--- src/rtl/freq_meter_pkg.sv ---
// Shared definitions for the frequency meter: BCD digit type, decade limits,
// default sizing and the bit positions of the synchronized control inputs.
package freq_meter_pkg;

  localparam int BCD_W = 4;
  localparam logic [BCD_W-1:0] BCD_MAX = 4'd9;

  typedef logic [BCD_W-1:0] bcd_digit_t;

  localparam int DIGITS_DEFAULT      = 6;
  localparam int SYNC_STAGES_DEFAULT = 2;

  // Bit positions inside the shared synchronizer word.
  localparam int SIG_FX    = 0;
  localparam int SIG_EN    = 1;
  localparam int SIG_CLR   = 2;
  localparam int SIG_LATCH = 3;
  localparam int N_SYNC    = 4;

  // Any code at or above 9 rolls to 0, so a corrupted digit self-heals.
  function automatic bcd_digit_t bcd_next(bcd_digit_t d);
    return (d >= BCD_MAX) ? bcd_digit_t'(0) : bcd_digit_t'(d + 4'd1);
  endfunction

endpackage

--- src/rtl/bcd_decade.sv ---
// One BCD decade of the edge counter: synchronous clear, increment on inc,
// carry_out is combinational (inc while the digit shows 9).
module bcd_decade
  import freq_meter_pkg::*;
(
  input  logic             clk,
  input  logic             rst,
  input  logic             clr,
  input  logic             inc,
  output logic [BCD_W-1:0] digit,
  output logic             carry_out
);

  always_ff @(posedge clk or posedge rst) begin
    if (rst) begin
      digit <= '0;
    end else if (clr) begin
      digit <= '0;
    end else if (inc) begin
      digit <= bcd_next(digit);
    end
  end

  assign carry_out = inc && (digit == BCD_MAX);

endmodule

--- src/rtl/freq_count_latch.sv ---
// Gated multi-decade BCD edge counter with saturating overflow and a display latch;
// count updates SYNC_STAGES+1 clocks after fx rises. FREQ_COUNT_BLANK_EN adds blank_mask.
module freq_count_latch
  import freq_meter_pkg::*;
#(
  parameter int DIGITS      = DIGITS_DEFAULT,
  parameter int SYNC_STAGES = SYNC_STAGES_DEFAULT
) (
  input  logic                clk,
  input  logic                rst,
  input  logic                fx,
  input  logic                counter_en,
  input  logic                counter_clr,
  input  logic                latch_en,
  output logic [4*DIGITS-1:0] bcd_out,
  output logic                ovf_out,
`ifdef FREQ_COUNT_BLANK_EN
  output logic [DIGITS-1:0]   blank_mask,
`endif
  output logic                latch_valid
);

  logic [N_SYNC-1:0] raw_in;
  logic [N_SYNC-1:0] sync_q [SYNC_STAGES];
  logic [N_SYNC-1:0] sync_out;

  logic fx_s, en_s, clr_s, latch_s;
  logic fx_d, latch_d;
  logic fx_rise, latch_rise;

  logic count_req;
  logic all_nines;
  logic inc0;
  logic ovf_q;

  logic [BCD_W-1:0]        digit_q [DIGITS];
  logic [DIGITS-1:0]       inc_c;
  logic [DIGITS-1:0]       carry_c;
  logic [BCD_W*DIGITS-1:0] count_flat;

  // ---------------- input synchronizers ----------------
  always_comb begin
    raw_in            = '0;
    raw_in[SIG_FX]    = fx;
    raw_in[SIG_EN]    = counter_en;
    raw_in[SIG_CLR]   = counter_clr;
    raw_in[SIG_LATCH] = latch_en;
  end

  always_ff @(posedge clk or posedge rst) begin
    if (rst) begin
      for (int i = 0; i < SYNC_STAGES; i++) begin
        sync_q[i] <= '0;
      end
    end else begin
      sync_q[0] <= raw_in;
      for (int i = 1; i < SYNC_STAGES; i++) begin
        sync_q[i] <= sync_q[i-1];
      end
    end
  end

  assign sync_out = sync_q[SYNC_STAGES-1];
  assign fx_s     = sync_out[SIG_FX];
  assign en_s     = sync_out[SIG_EN];
  assign clr_s    = sync_out[SIG_CLR];
  assign latch_s  = sync_out[SIG_LATCH];

  // Only fx and latch_en are edge-triggered; gate and clear act on level.
  always_ff @(posedge clk or posedge rst) begin
    if (rst) begin
      fx_d    <= 1'b0;
      latch_d <= 1'b0;
    end else begin
      fx_d    <= fx_s;
      latch_d <= latch_s;
    end
  end

  assign fx_rise    = fx_s & ~fx_d;
  assign latch_rise = latch_s & ~latch_d;

  // ---------------- counter chain ----------------
  assign count_req = fx_rise & en_s & ~clr_s;

  always_comb begin
    all_nines = 1'b1;
    for (int i = 0; i < DIGITS; i++) begin
      all_nines = all_nines & (digit_q[i] == BCD_MAX);
    end
  end

  // Suppressing the LSD increment at all-9s freezes the whole chain: saturation.
  assign inc0 = count_req & ~all_nines;

  for (genvar g = 0; g < DIGITS; g++) begin : g_decade
    if (g == 0) begin : g_lsd
      assign inc_c[g] = inc0;
    end else begin : g_upper
      assign inc_c[g] = carry_c[g-1];
    end

    bcd_decade u_decade (
      .clk       (clk),
      .rst       (rst),
      .clr       (clr_s),
      .inc       (inc_c[g]),
      .digit     (digit_q[g]),
      .carry_out (carry_c[g])
    );

    assign count_flat[BCD_W*g +: BCD_W] = digit_q[g];
  end

  always_ff @(posedge clk or posedge rst) begin
    if (rst) begin
      ovf_q <= 1'b0;
    end else if (clr_s) begin
      ovf_q <= 1'b0;
    end else if (count_req && all_nines) begin
      ovf_q <= 1'b1;
    end
  end

  // The saturation gate must keep the most significant carry silent.
  assert property (@(posedge clk) disable iff (rst) !carry_c[DIGITS-1]);

  // ---------------- display latch ----------------
  // Registers are read before this edge's increment/clear lands: pre-update capture.
  always_ff @(posedge clk or posedge rst) begin
    if (rst) begin
      bcd_out     <= '0;
      ovf_out     <= 1'b0;
      latch_valid <= 1'b0;
    end else begin
      latch_valid <= latch_rise;
      if (latch_rise) begin
        bcd_out <= count_flat;
        ovf_out <= ovf_q;
      end
    end
  end

`ifdef FREQ_COUNT_BLANK_EN
  logic [DIGITS-1:0] blank_next;

  always_comb begin
    logic zero_above;
    zero_above = 1'b1;
    blank_next = '0;
    for (int i = DIGITS - 1; i > 0; i--) begin
      zero_above    = zero_above & (digit_q[i] == '0);
      blank_next[i] = zero_above;
    end
  end

  always_ff @(posedge clk or posedge rst) begin
    if (rst) begin
      blank_mask <= '0;
    end else if (latch_rise) begin
      blank_mask <= blank_next;
    end
  end
`endif

endmodule

--- config.mk ---
export PLATFORM = ihp-sg13g2
export DESIGN_NAME = freq_count_latch
export DESIGN_NICKNAME = d
export VERILOG_FILES = /design/src/rtl/freq_meter_pkg.sv /design/src/rtl/bcd_decade.sv /design/src/rtl/freq_count_latch.sv
export SDC_FILE = /design/constraint.sdc
export NUM_CORES = 1
export LEC_CHECK = 0
export BUFFER_PORTS_ARGS = -buffer_cell sg13g2_buf_2
export CAP_MARGIN = 5
export CORE_MARGIN = 20
export CORE_UTILIZATION = 45
export CTS_CLUSTER_DIAMETER = 80
export DETAILED_ROUTE_END_ITERATION = 8
export PLACE_DENSITY = 0.66
export RECOVER_POWER = 100
export SYNTH_ARGS = -nofsm -noshare
export SYNTH_HDL_FRONTEND = slang
export SYNTH_HIERARCHICAL = 1
export SYNTH_SLANG_ARGS = --single-unit
export TNS_END_PERCENT = 50
--- constraint.sdc ---
create_clock -name clk -period 11.05 [get_ports clk]
set_clock_uncertainty 0.15 [all_clocks]
set_input_delay 1.105 -clock clk [delete_from_list [all_inputs] [get_ports clk]]
set_output_delay 1.105 -clock clk [all_outputs]
set_load 0.05 [all_outputs]
==> results of run 1 <==
[per-layer routing]
metal   track usage (%)  routed length, um  vias to the layer above
Metal3             9.54               3810                       25
Metal1                -                  -                     1108
Metal4                0                162                        0
Metal2             12.8               4010                      898
Metal5                0                  0                        -
[cells in the final DEF, fill, tap and decap left out, drive strengths merged]
master   n
nand4    8
or4      6
and2     2
a22oi    6
dfrbpq  61
or3      6
a21o     1
inv     24
nand2b  11
o21ai   19
nor2b    8
buf     80
nor3     6
nand3b   7
nor4     7
a21oi   25
nor2     3
or2      2
nand2   26
mux2    24
[report_power, final]
group	internal, mW	total, mW	switching, mW
clock	0.110	0.170	0.0603
combinational	0.00340	0.00975	0.00632
sequential	0.300	0.300	0.000482
[worst max-delay path, cell delays in order, from the launching register on]
cell      delay (ns)
dfrbpq_1        0.26
inv_1           0.07
nand4_1         0.07
nor4_1          0.06
a21oi_1         0.23
nand2_1         0.12
nor4_1          0.42
nand2_1         0.15
nor4_1          0.44
nand2_1         0.16
nor4_1          0.46
nand2_1         0.17
nor4_1          0.43
nand2_1         0.16
nor4_1          0.41
inv_4           0.09
or4_1           0.21
a21oi_1         0.06
[per-stage QoR]
stage	utilization (%)	instances	worst slack [ns]	total power [mW]	area [um2]
2_1_floorplan	-	252	7.27	0.311	5050
3_3_place_gp	51.0	312	6.98	0.313	5500
3_5_place_dp	51.0	312	6.85	0.313	5500
4_1_cts	54.8	332	6.83	0.485	5910
5_1_grt	54.2	332	6.43	0.495	5840
6_report	54.2	332	6.81	0.480	5840
[state kept, by name, indices dropped and copies added (netlist names)]
name                     cells
bcd_out                     24
fx_d                         1
g_decade.u_decade/digit     24
latch_d                      1
latch_valid                  1
ovf_out                      1
ovf_q                        1
sync_out                     4
sync_q                       4
[path summary, 6_finish.rpt]
path	slack, ns	startpoint	end	cells past startpoint
setup / recovery	6.81	g_decade[3].u_decade/digit[1]$_DFFE_PP0P_	g_decade[5].u_decade/digit[2]$_DFFE_PP0P_	17
hold / removal	0.04	sync_q[7]$_DFF_PP0_	sync_out[3]$_DFF_PP0_	0
setup reg to reg	6.81	g_decade[3].u_decade/digit[1]$_DFFE_PP0P_	g_decade[5].u_decade/digit[2]$_DFFE_PP0P_	17
hold reg to reg	0.04	sync_q[7]$_DFF_PP0_	sync_out[3]$_DFF_PP0_	0
max in group asynchronous	9.14	rst	bcd_out[17]$_DFFE_PP0P_	4
min in group asynchronous	1.04	rst	g_decade[5].u_decade/digit[2]$_DFFE_PP0P_	2
[cell type report]
type / instances / area [um2] / area share, %
Sequential cell: 61 / 2990 / 51.1
Multi-Input combinational cell: 167 / 1840 / 31.4
Timing Repair Buffer: 63 / 464 / 7.95
Clock buffer: 17 / 392 / 6.71
Inverter: 21 / 147 / 2.51
Clock inverter: 3 / 16.3 / 0.279
==> metrics.md, run 1 <==
| Metric | Value |
|---|---|
| Outcome | `finished, violations left` |
| Violated checks | `max-fanout violations` |
| Max Clk Rate | `0.236 GHz` |
| RSZ-0062 raised after global routing | `no` |
| Fin Setup TNS | `0 ns` |
| Share of layout cells above drive strength 1 | `10.5%` |
| Largest net degree at the start of global routing | `17` |
| Layout Nets | `337` |
| CTS H-tree depth | `4` |
| Post-cts resize count | `0` |
| Leak | `339 nW` |
| VDD IR-drop max | `0.908 mV` |
| Type of the most critical hold path | `flop to flop` |
| Via count | `2031` |
| CP startpoint kind | `flop` |
| Filler cell count | `579` |
| HPWL Detailed | `6040 um` |
| Core ar. | `0.0108 mm2` |
| Detailed Route Iter0 Violations | `121` |
| Crit path DAT | `4.29 ns` |
| Clock buffer depth | `2` |
| IO Pins | `32` |
| Port Buffer Count | `31` |
| Reg clk slew, reported paths | `0.03 ns` |
| Hold_ws | `0.0429 ns` |
| CTS tree | `built` |
| Final setup fails | `0` |
| Initial core utilization | `46.9%` |
| Ant. Diodes | `0` |
| Die H | `146 um` |
| Standard-cell rows | `27` |
| Final critical-path share of the clock period | `38.4%` |
| GRT Overall Usage | `5.50%` |
| First-pass GRT wire length | `13000 um` |
| Critical path endpoint category | `flop` |
| CP Class | `flop to flop` |
| Via/cell ratio | `6.12` |
| Routed WL | `7990 um` |
| Power per cell area | `82.1 mW/mm2` |
| TAP cells | `0` |
| GRT Residual Overflow | `0` |
| Post-CTS setup repair buffer count | `0` |
| Minimum clock period | `4.24 ns` |
| Worst-Margin Slew | `0.548 ns` |
| Worst-path fanout max | `8` |
| Syn Std Cell Area | `0.00505 mm2` |
| Residual DRC | `0` |
| Final ANT Viol Nets | `0` |
| Syn-to-layout area delta | `15.7%` |
| GPL Wtd Cong | `0.491` |
| Worst-Skew Late Latency | `0.33 ns` |
| Hold Fails Final Rpt | `0` |
| Detailed Routing Iterations Pass 1 | `4` |
| Synth Instances | `252` |
| Root buf cell | `buf_4` |
| Antenna violations before repair | `0` |
| Clock Sinks | `61` |
| Die Area | `0.0213 mm2` |
| Syn Area/Cell | `20.0 um2` |
| Yosys warns | `9` |
| Post-Syn Nets | `258` |
| Die width | `146 um` |
| CTS Hold Bufs | `0` |
| Max-Cap Viols | `0` |
| DR WL/cell | `24.1 um` |
| Max-slew headroom | `78.2%` |
| Worst Path Required | `11.10 ns` |
| Pins over their fanout limit | `1` |
| Vias in the first global route | `2059` |
| Fin. max-slew vios | `0` |
| Cts bufs inserted | `17` |
(Power assumes the default switching activity.)
==> run 2, diff against run 1 <==
--- a/config.mk
+++ b/config.mk
@@ -11,7 +11,7 @@
 export CORE_UTILIZATION = 45
 export CTS_CLUSTER_DIAMETER = 80
 export DETAILED_ROUTE_END_ITERATION = 8
-export PLACE_DENSITY = 0.66
+export PLACE_DENSITY = 0.68
 export RECOVER_POWER = 100
 export SYNTH_ARGS = -nofsm -noshare
 export SYNTH_HDL_FRONTEND = slang
==> constraint.sdc (replaced) <==
create_clock -name clk -period 3.4 [get_ports clk]
set_clock_uncertainty 0.15 [all_clocks]
set_input_delay 0.34 -clock clk [delete_from_list [all_inputs] [get_ports clk]]
set_output_delay 0.34 -clock clk [all_outputs]
set_load 0.05 [all_outputs]
==> run 2 against run 1 <==
Effect of this change:
- non-clock buffer count grew 6
- critical path type unchanged
- the run still ends with max-fanout violations unresolved
- critical path depth is the same
- sequential power grew to 3.3 times the previous value
- global-route usage is essentially flat
==> metrics.md, run 2 (synthesis gave the netlist of run 1 again) <==
| Metric | Value |
|---|---|
| Outcome | `finished, violations left` |
| Violated checks | `max-fanout violations` |
| Place WS | `0.415 ns (-6.44 ns)` |
| Leak | `334 nW (-1.6%)` |
| Minimum clock period | `3.02 ns (-1.22 ns)` |
| Via count | `2034 (+0.15%)` |
| Detailed Routing Iterations Pass 1 | `4 (unchanged)` |
| DR WL/cell | `23.7 um (-1.6%)` |
| Cts bufs inserted | `17 (unchanged)` |
| Final critical-path share of the clock period | `88.7% (+50 points)` |
| Metal2 Wirelength | `4180 um (+4.3%)` |
| Die Area | `0.0213 mm2 (unchanged)` |
| CP Class | `flop to flop` |
| Reg clk slew, reported paths | `0.03 ns (about the same)` |
| Setup ws final | `0.383 ns (-6.43 ns)` |
| Crit path DAT | `3.07 ns (-1.22 ns)` |
| Root buf cell | `buf_4` |
| Wire length on Metal4 | `25 um (-85%)` |
| Hold_sp | `sync_q[5]$_DFF_PP0_` |
| Critical path's slowest cell | `nor4_1` |
| Metal3 WL post-DR | `3790 um (-0.52%)` |
| Detailed Route Iter0 Violations | `137 (+13%)` |
| Fin. max-slew vios | `0 (unchanged)` |
| Psw | `218 uW (+220%)` |
| Power per cell area | `263 mW/mm2 (+220%)` |
| Type of the most critical hold path | `flop to flop` |
| Residual DRC | `0 (unchanged)` |
| Vias in the first global route | `2159 (+4.9%)` |
| Max-slew headroom | `79.9% (+1.8 points)` |
| Die H | `146 um (unchanged)` |
| Layout Nets | `343 (+1.8%)` |
| Max Clk Rate | `0.331 GHz (+40%)` |
| CP Depth | `17 (unchanged)` |
| Ant. Diodes | `0 (unchanged)` |
| Port Buffer Count | `31 (unchanged)` |
| Critical path endpoint category | `flop` |
| First-pass GRT wire length | `13100 um (+0.95%)` |
| Pint | `1.34 mW (+230%)` |
| Final ANT Viol Nets | `0 (unchanged)` |
| Pins over their fanout limit | `1 (unchanged)` |
| Combinational power share | `2.2% (+0.2 points)` |
| Fin Setup TNS | `0 ns (unchanged)` |
| Filler cell count | `589 (+1.7%)` |
| CP startpoint kind | `flop` |
| Clock Sinks | `61 (unchanged)` |
| Buf+Inv Stages, Crit Path | `1 (-1)` |
| Die width | `146 um (unchanged)` |
| Largest net degree at the start of global routing | `17 (unchanged)` |
| TAP cells | `0 (unchanged)` |
| Commonest non-fill, non-tap cells in the layout | `61 x dfrbpq_1, 61 x buf_1, 25 x a21oi_1, 23 x mux2_1, 21 x inv_1` |
| Worst Hold Path EP | `sync_out[1]$_DFF_PP0_` |
| IO Pins | `32 (unchanged)` |
| Clock buffer depth | `2 (unchanged)` |
| Worst-Margin Slew | `0.503 ns (-0.0444 ns)` |
| GRT Residual Overflow | `0 (unchanged)` |
| Syn-to-layout area delta | `17.6%` |
| Via/cell ratio | `6.02 (-1.6%)` |
| RSZ-0062 raised after global routing | `no` |
| VDD IR-drop max | `3.05 mV (+240%)` |
| Worst path cell trace | `inv_1 > nand4_1 > nor4_1 > a21oi_1 > nand2_1 > nor4_1 > nand2_1 > nor4_2 > nand2_1 > nor4_2 > nand2_1 > nor4_2 > nand2_1 > nor4_1 > nand4_1 > nand2b_1 > a21oi_1` |
| Worst Reg2Reg Path Length in Cells | `17 (unchanged)` |
| Share of layout cells above drive strength 1 | `10.4% (-0.19 points)` |
| Hold Fails Final Rpt | `0 (unchanged)` |
| CTS H-tree depth | `4 (unchanged)` |
| Worst-Skew Late Latency | `0.33 ns (about the same)` |
| Final setup fails | `0 (unchanged)` |
| Worst path top cell family by delay | `simple AND/OR/NAND/NOR gates` |
| Sw Share | `13.9% (-0.035 points)` |
| Hold path depth | `0 (unchanged)` |
| CP max stage delay | `0.41 ns (-0.05 ns)` |
| Worst Path Required | `3.46 ns (-7.64 ns)` |
| Top flop regs | `bcd_out x24, g_decade.u_decade/digit x24` |
| Core ar. | `0.0108 mm2 (unchanged)` |
| HPWL Detailed | `5920 um (-2.1%)` |
| GPL Wtd Cong | `0.492 (+0.10%)` |
| CTS tree | `built` |
| Routed WL | `8000 um (+0.18%)` |
| Sequential power share | `62.5% (about the same)` |
| GRT Overall Usage | `5.48% (-0.019 points)` |
| Initial core utilization | `46.9% (unchanged)` |
| Max-Cap Viols | `0 (unchanged)` |
| Standard-cell rows | `27 (unchanged)` |
| Worst-path fanout max | `8 (unchanged)` |
| Reg2Reg Launch Point | `g_decade[3].u_decade/digit[1]$_DFFE_PP0P_` |
| Worst R2R End | `g_decade[5].u_decade/digit[3]$_DFFE_PP0P_` |
| Antenna violations before repair | `0 (unchanged)` |
| Reg2reg setup slack | `0.38 ns (-6.43 ns)` |
| Most common cell on crit path | `nand2_1` |
| Clock share of power | `35.3% (about the same)` |
## run 2: through the flow
| stage | cells | instance area, um2 | hold slack (ns) | util [%] | total power [mW] |
|---|---|---|---|---|---|
| after floorplan | 252 | 5080 | 0.0336 | - | 1.01 |
| after global placement | 314 | 5550 | 0.0342 | 51.5 | 1.02 |
| after detailed placement | 314 | 5550 | 0.0342 | 51.5 | 1.02 |
| after CTS | 338 | 6020 | 0.0431 | 55.9 | 1.58 |
| after global routing | 338 | 5940 | 0.0450 | 55.1 | 1.61 |
| final | 338 | 5940 | 0.0415 | 55.1 | 1.56 |
## run 2: worst max-delay path by stage
| stage | from | end | slack, ns |
|---|---|---|---|
| after global routing | g_decade[3].u_decade/digit[1]$_DFFE_PP0P_ | g_decade[5].u_decade/digit[3]$_DFFE_PP0P_ | 0.06 |
| final | g_decade[3].u_decade/digit[1]$_DFFE_PP0P_ | g_decade[5].u_decade/digit[3]$_DFFE_PP0P_ | 0.38 |
| after detailed placement | g_decade[3].u_decade/digit[1]$_DFFE_PP0P_ | g_decade[5].u_decade/digit[2]$_DFFE_PP0P_ | 0.41 |
| after CTS | g_decade[3].u_decade/digit[1]$_DFFE_PP0P_ | g_decade[5].u_decade/digit[3]$_DFFE_PP0P_ | 0.38 |
| after floorplan | sync_out[2]$_DFF_PP0_ | g_decade[5].u_decade/digit[2]$_DFFE_PP0P_ | 0.09 |
| after global placement | g_decade[3].u_decade/digit[1]$_DFFE_PP0P_ | g_decade[5].u_decade/digit[3]$_DFFE_PP0P_ | 0.50 |
## run 2: power groups by stage
stage	combinational [mW]	sequential, mW	clock [mW]
finish	0.0340	0.976	0.552
global route	0.0372	0.975	0.593
CTS	0.0355	0.976	0.564
detailed placement	0.0326	0.985	0
global placement	0.0321	0.985	0
floorplan	0.0211	0.988	0
## run 2: final cells by class
| type | instances | area (um2) | area share (%) |
|---|---|---|---|
| clock buffers | 17 | 392 | 6.60 |
| clock inverters | 3 | 16.3 | 0.275 |
| inverters | 21 | 131 | 2.20 |
| multi-input cells | 167 | 1870 | 31.5 |
| flip-flops and latches | 61 | 2990 | 50.3 |
| repair buffers | 69 | 544 | 9.16 |
## run 2: repair_timing
item | in CTS | in global routing
setup buffers | 0 | 0
hold buffers | 4 | 0
gates resized for setup | 0 | 0
endpoints found under the hold margin | 4 | 0
setup endpoints to repair | 0 | 0
## run 2: per-layer routing
metal   vias up  GRT usage, %  share of wire, %
Metal3        8          9.18                47
Metal2      913          13.2                52
Metal4        0             0              0.31
Metal5        -             0                 0
Metal1     1113             -                 -
==> run 3, diff against run 2 <==
--- a/config.mk
+++ b/config.mk
@@ -9,6 +9,7 @@
 export CAP_MARGIN = 5
 export CORE_MARGIN = 20
 export CORE_UTILIZATION = 45
+export CTS_BUF_LIST = sg13g2_buf_8
 export CTS_CLUSTER_DIAMETER = 80
 export DETAILED_ROUTE_END_ITERATION = 8
 export PLACE_DENSITY = 0.68
==> run 3 against run 2 <==
Effect of this change:
- setup slack improved by 0.0055 ns
- global-route usage about the same
- cell area shrank 0.95%
- register-to-register slack hardly changed
- core utilization is 0.52 points lower
- count of clock-buffer cells in the layout stayed put
- sequential cell count unchanged
- critical endpoint unchanged
- hold slack lost 0.00097 ns
- the flow still finishes with violations (max-fanout violations)
- non-clock buffer count shrank 4
- critical path depth unchanged
==> metrics.md, run 3 (synthesis gave the netlist of run 1 again) <==
| Metric | Value |
|---|---|
| Placed insts | `314 (unchanged)` |
| Buf+Inv Stages, Crit Path | `1 (unchanged)` |
| Via/cell ratio | `6.09 (+1.2%)` |
| Syn-to-layout area delta | `16.5%` |
| Hold_sp | `sync_q[5]$_DFF_PP0_` |
| Critical path's slowest cell | `nor4_1` |
| Placed Area | `0.00555 mm2 (unchanged)` |
| Setup ws final | `0.388 ns (+0.00548 ns)` |
| Largest net degree at the start of global routing | `17 (unchanged)` |
| IO Pins | `32 (unchanged)` |
| Power per cell area | `267 mW/mm2 (+1.4%)` |
| Worst Path Required | `3.35 ns (-0.11 ns)` |
| CP max stage delay | `0.41 ns (about the same)` |
| Reg clk slew, reported paths | `0.03 ns (about the same)` |
| Clock Sinks | `61 (unchanged)` |
| TAP cells | `0 (unchanged)` |
| Worst Hold Path EP | `sync_out[1]$_DFF_PP0_` |
| Filler cell count | `593 (+0.68%)` |
| Fin. max-slew vios | `0 (unchanged)` |
| Most common cell on crit path | `nand2_1` |
| Worst R2R End | `g_decade[5].u_decade/digit[3]$_DFFE_PP0P_` |
| Reg2Reg Launch Point | `g_decade[3].u_decade/digit[1]$_DFFE_PP0P_` |
| Top flop regs | `bcd_out x24, g_decade.u_decade/digit x24` |
| Via count | `2034 (unchanged)` |
| Final ANT Viol Nets | `0 (unchanged)` |
| Worst Reg2Reg Path Length in Cells | `17 (unchanged)` |
| RSZ-0062 raised after global routing | `no` |
| Routed WL | `7980 um (-0.27%)` |
| Die H | `146 um (unchanged)` |
| Multi-input gate area | `0.00187 mm2 (unchanged)` |
| Layout Nets | `339 (-1.2%)` |
| Detailed Route Iter0 Violations | `142 (+3.6%)` |
| CP startpoint kind | `flop` |
| Port Buffer Count | `31 (unchanged)` |
| Reg2reg setup slack | `0.39 ns (about the same)` |
| Die Area | `0.0213 mm2 (unchanged)` |
| Initial core utilization | `46.9% (unchanged)` |
| Max-Cap Viols | `0 (unchanged)` |
| Worst-Margin Slew | `0.505 ns (+0.00151 ns)` |
| CP Class | `flop to flop` |
| CTS tree | `built` |
| Crit path DAT | `2.96 ns (-0.11 ns)` |
| Post-CTS setup repair buffer count | `0 (unchanged)` |
| GRT Overall Usage | `5.46% (-0.014 points)` |
| Worst path top cell family by delay | `simple AND/OR/NAND/NOR gates` |
| Share of layout cells above drive strength 1 | `10.5% (+0.12 points)` |
| Leak | `335 nW (+0.58%)` |
| Final setup fails | `0 (unchanged)` |
| VDD IR-drop max | `2.56 mV (-16%)` |
| Core ar. | `0.0108 mm2 (unchanged)` |
| Max-slew headroom | `79.9% (about the same)` |
| Post-layout instance area | `0.00588 mm2 (-0.95%)` |
| Worst-Skew Late Latency | `0.23 ns (-0.10 ns)` |
| Final critical-path share of the clock period | `88.6% (-0.16 points)` |
| GPL Wtd Cong | `0.492 (unchanged)` |
| First-pass GRT wire length | `13000 um (-0.50%)` |
| Pins over their fanout limit | `1 (unchanged)` |
| Violated checks | `max-fanout violations` |
| HPWL Detailed | `5920 um (unchanged)` |
| Detailed Routing Iterations Pass 1 | `4 (unchanged)` |
| Root buf cell | `buf_8` |
| Final Non-Filler Cells | `334 (-1.2%)` |
| Vias in the first global route | `2149 (-0.46%)` |
| GRT Residual Overflow | `0 (unchanged)` |
| Critical path endpoint category | `flop` |
| Fin util | `54.6% (-0.52 points)` |
| Outcome | `finished, violations left` |
| CTS Hold Bufs | `0 (-4)` |
| Standard-cell rows | `27 (unchanged)` |
| Type of the most critical hold path | `flop to flop` |
| Residual DRC | `0 (unchanged)` |
| Antenna violations before repair | `0 (unchanged)` |
| Hold_ws | `0.0405 ns (-0.000975 ns)` |
| Die width | `146 um (unchanged)` |
| Commonest non-fill, non-tap cells in the layout | `61 x dfrbpq_1, 61 x buf_1, 25 x a21oi_1, 23 x mux2_1, 21 x inv_1` |
| Max Clk Rate | `0.332 GHz (+0.18%)` |
| Storage cell area | `0.00299 mm2 (unchanged)` |
| CTS H-tree depth | `4 (unchanged)` |
| Hold path depth | `0 (unchanged)` |
| DR WL/cell | `23.9 um (+0.92%)` |
| Hold Fails Final Rpt | `0 (unchanged)` |
| Ant. Diodes | `0 (unchanged)` |
| Fin Setup TNS | `0 ns (unchanged)` |
| Place WS | `0.415 ns (unchanged)` |
| Worst-path fanout max | `8 (unchanged)` |
| Clock buffer depth | `2 (unchanged)` |
| Post-cts resize count | `0 (unchanged)` |
| Cts bufs inserted | `17 (unchanged)` |
| Minimum clock period | `3.01 ns (-0.00548 ns)` |
| Worst path cell trace | `inv_1 > nand4_1 > nor4_1 > a21oi_1 > nand2_1 > nor4_1 > nand2_1 > nor4_2 > nand2_1 > nor4_2 > nand2_1 > nor4_2 > nand2_1 > nor4_1 > nand4_1 > nand2b_1 > a21oi_1` |
| Pwr Total | `1.57 mW (+0.43%)` |
run 3: cell type report:
type                    count  area share (%)
flip-flops and latches     61            50.8
multi-input cells         167            31.8
repair buffers             65            8.14
clock buffers              17            6.81
inverters                  21            2.22
clock inverters             3           0.278
run 3: worst max-delay path by stage:
stage / startpoint / endpoint / slack (ns) / cells past startpoint
2_1_floorplan: sync_out[2]$_DFF_PP0_ / g_decade[5].u_decade/digit[2]$_DFFE_PP0P_ / 0.09 / 15
3_3_place_gp: g_decade[3].u_decade/digit[1]$_DFFE_PP0P_ / g_decade[5].u_decade/digit[3]$_DFFE_PP0P_ / 0.50 / 17
3_5_place_dp: g_decade[3].u_decade/digit[1]$_DFFE_PP0P_ / g_decade[5].u_decade/digit[2]$_DFFE_PP0P_ / 0.41 / 17
4_1_cts: g_decade[3].u_decade/digit[1]$_DFFE_PP0P_ / g_decade[5].u_decade/digit[3]$_DFFE_PP0P_ / 0.38 / 17
5_1_grt: g_decade[3].u_decade/digit[1]$_DFFE_PP0P_ / g_decade[5].u_decade/digit[3]$_DFFE_PP0P_ / 0.07 / 17
6_report: g_decade[3].u_decade/digit[1]$_DFFE_PP0P_ / g_decade[5].u_decade/digit[3]$_DFFE_PP0P_ / 0.39 / 17
run 3: where the power goes:
part / switching (mW) / total [mW] / internal [mW]
clock network: 0.195 / 0.560 / 0.365
logic: 0.0203 / 0.0312 / 0.0109
registers: 0.00188 / 0.977 / 0.975
run 3: worst register-to-register path, stage delays in order (launching register included):
cell      delay, ns
dfrbpq_1       0.27
inv_1          0.08
nand4_1        0.06
nor4_1         0.06
a21oi_1        0.23
nand2_1        0.13
nor4_1         0.16
nand2_1        0.12
nor4_2         0.14
nand2_1        0.11
nor4_2         0.12
nand2_1        0.11
nor4_2         0.25
nand2_1        0.12
nor4_1         0.41
nand4_1        0.19
nand2b_1       0.11
a21oi_1        0.06
run 3: layer usage:
metal | part of all wire [%] | GRT usage [%] | vias up | routed length (um)
Metal3 | 48 | 9.23 | 11 | 3810
Metal5 | 0 | 0 | - | 0
Metal2 | 52 | 13.1 | 918 | 4140
Metal1 | - | - | 1105 | -
Metal4 | 0.34 | 0 | 0 | 27
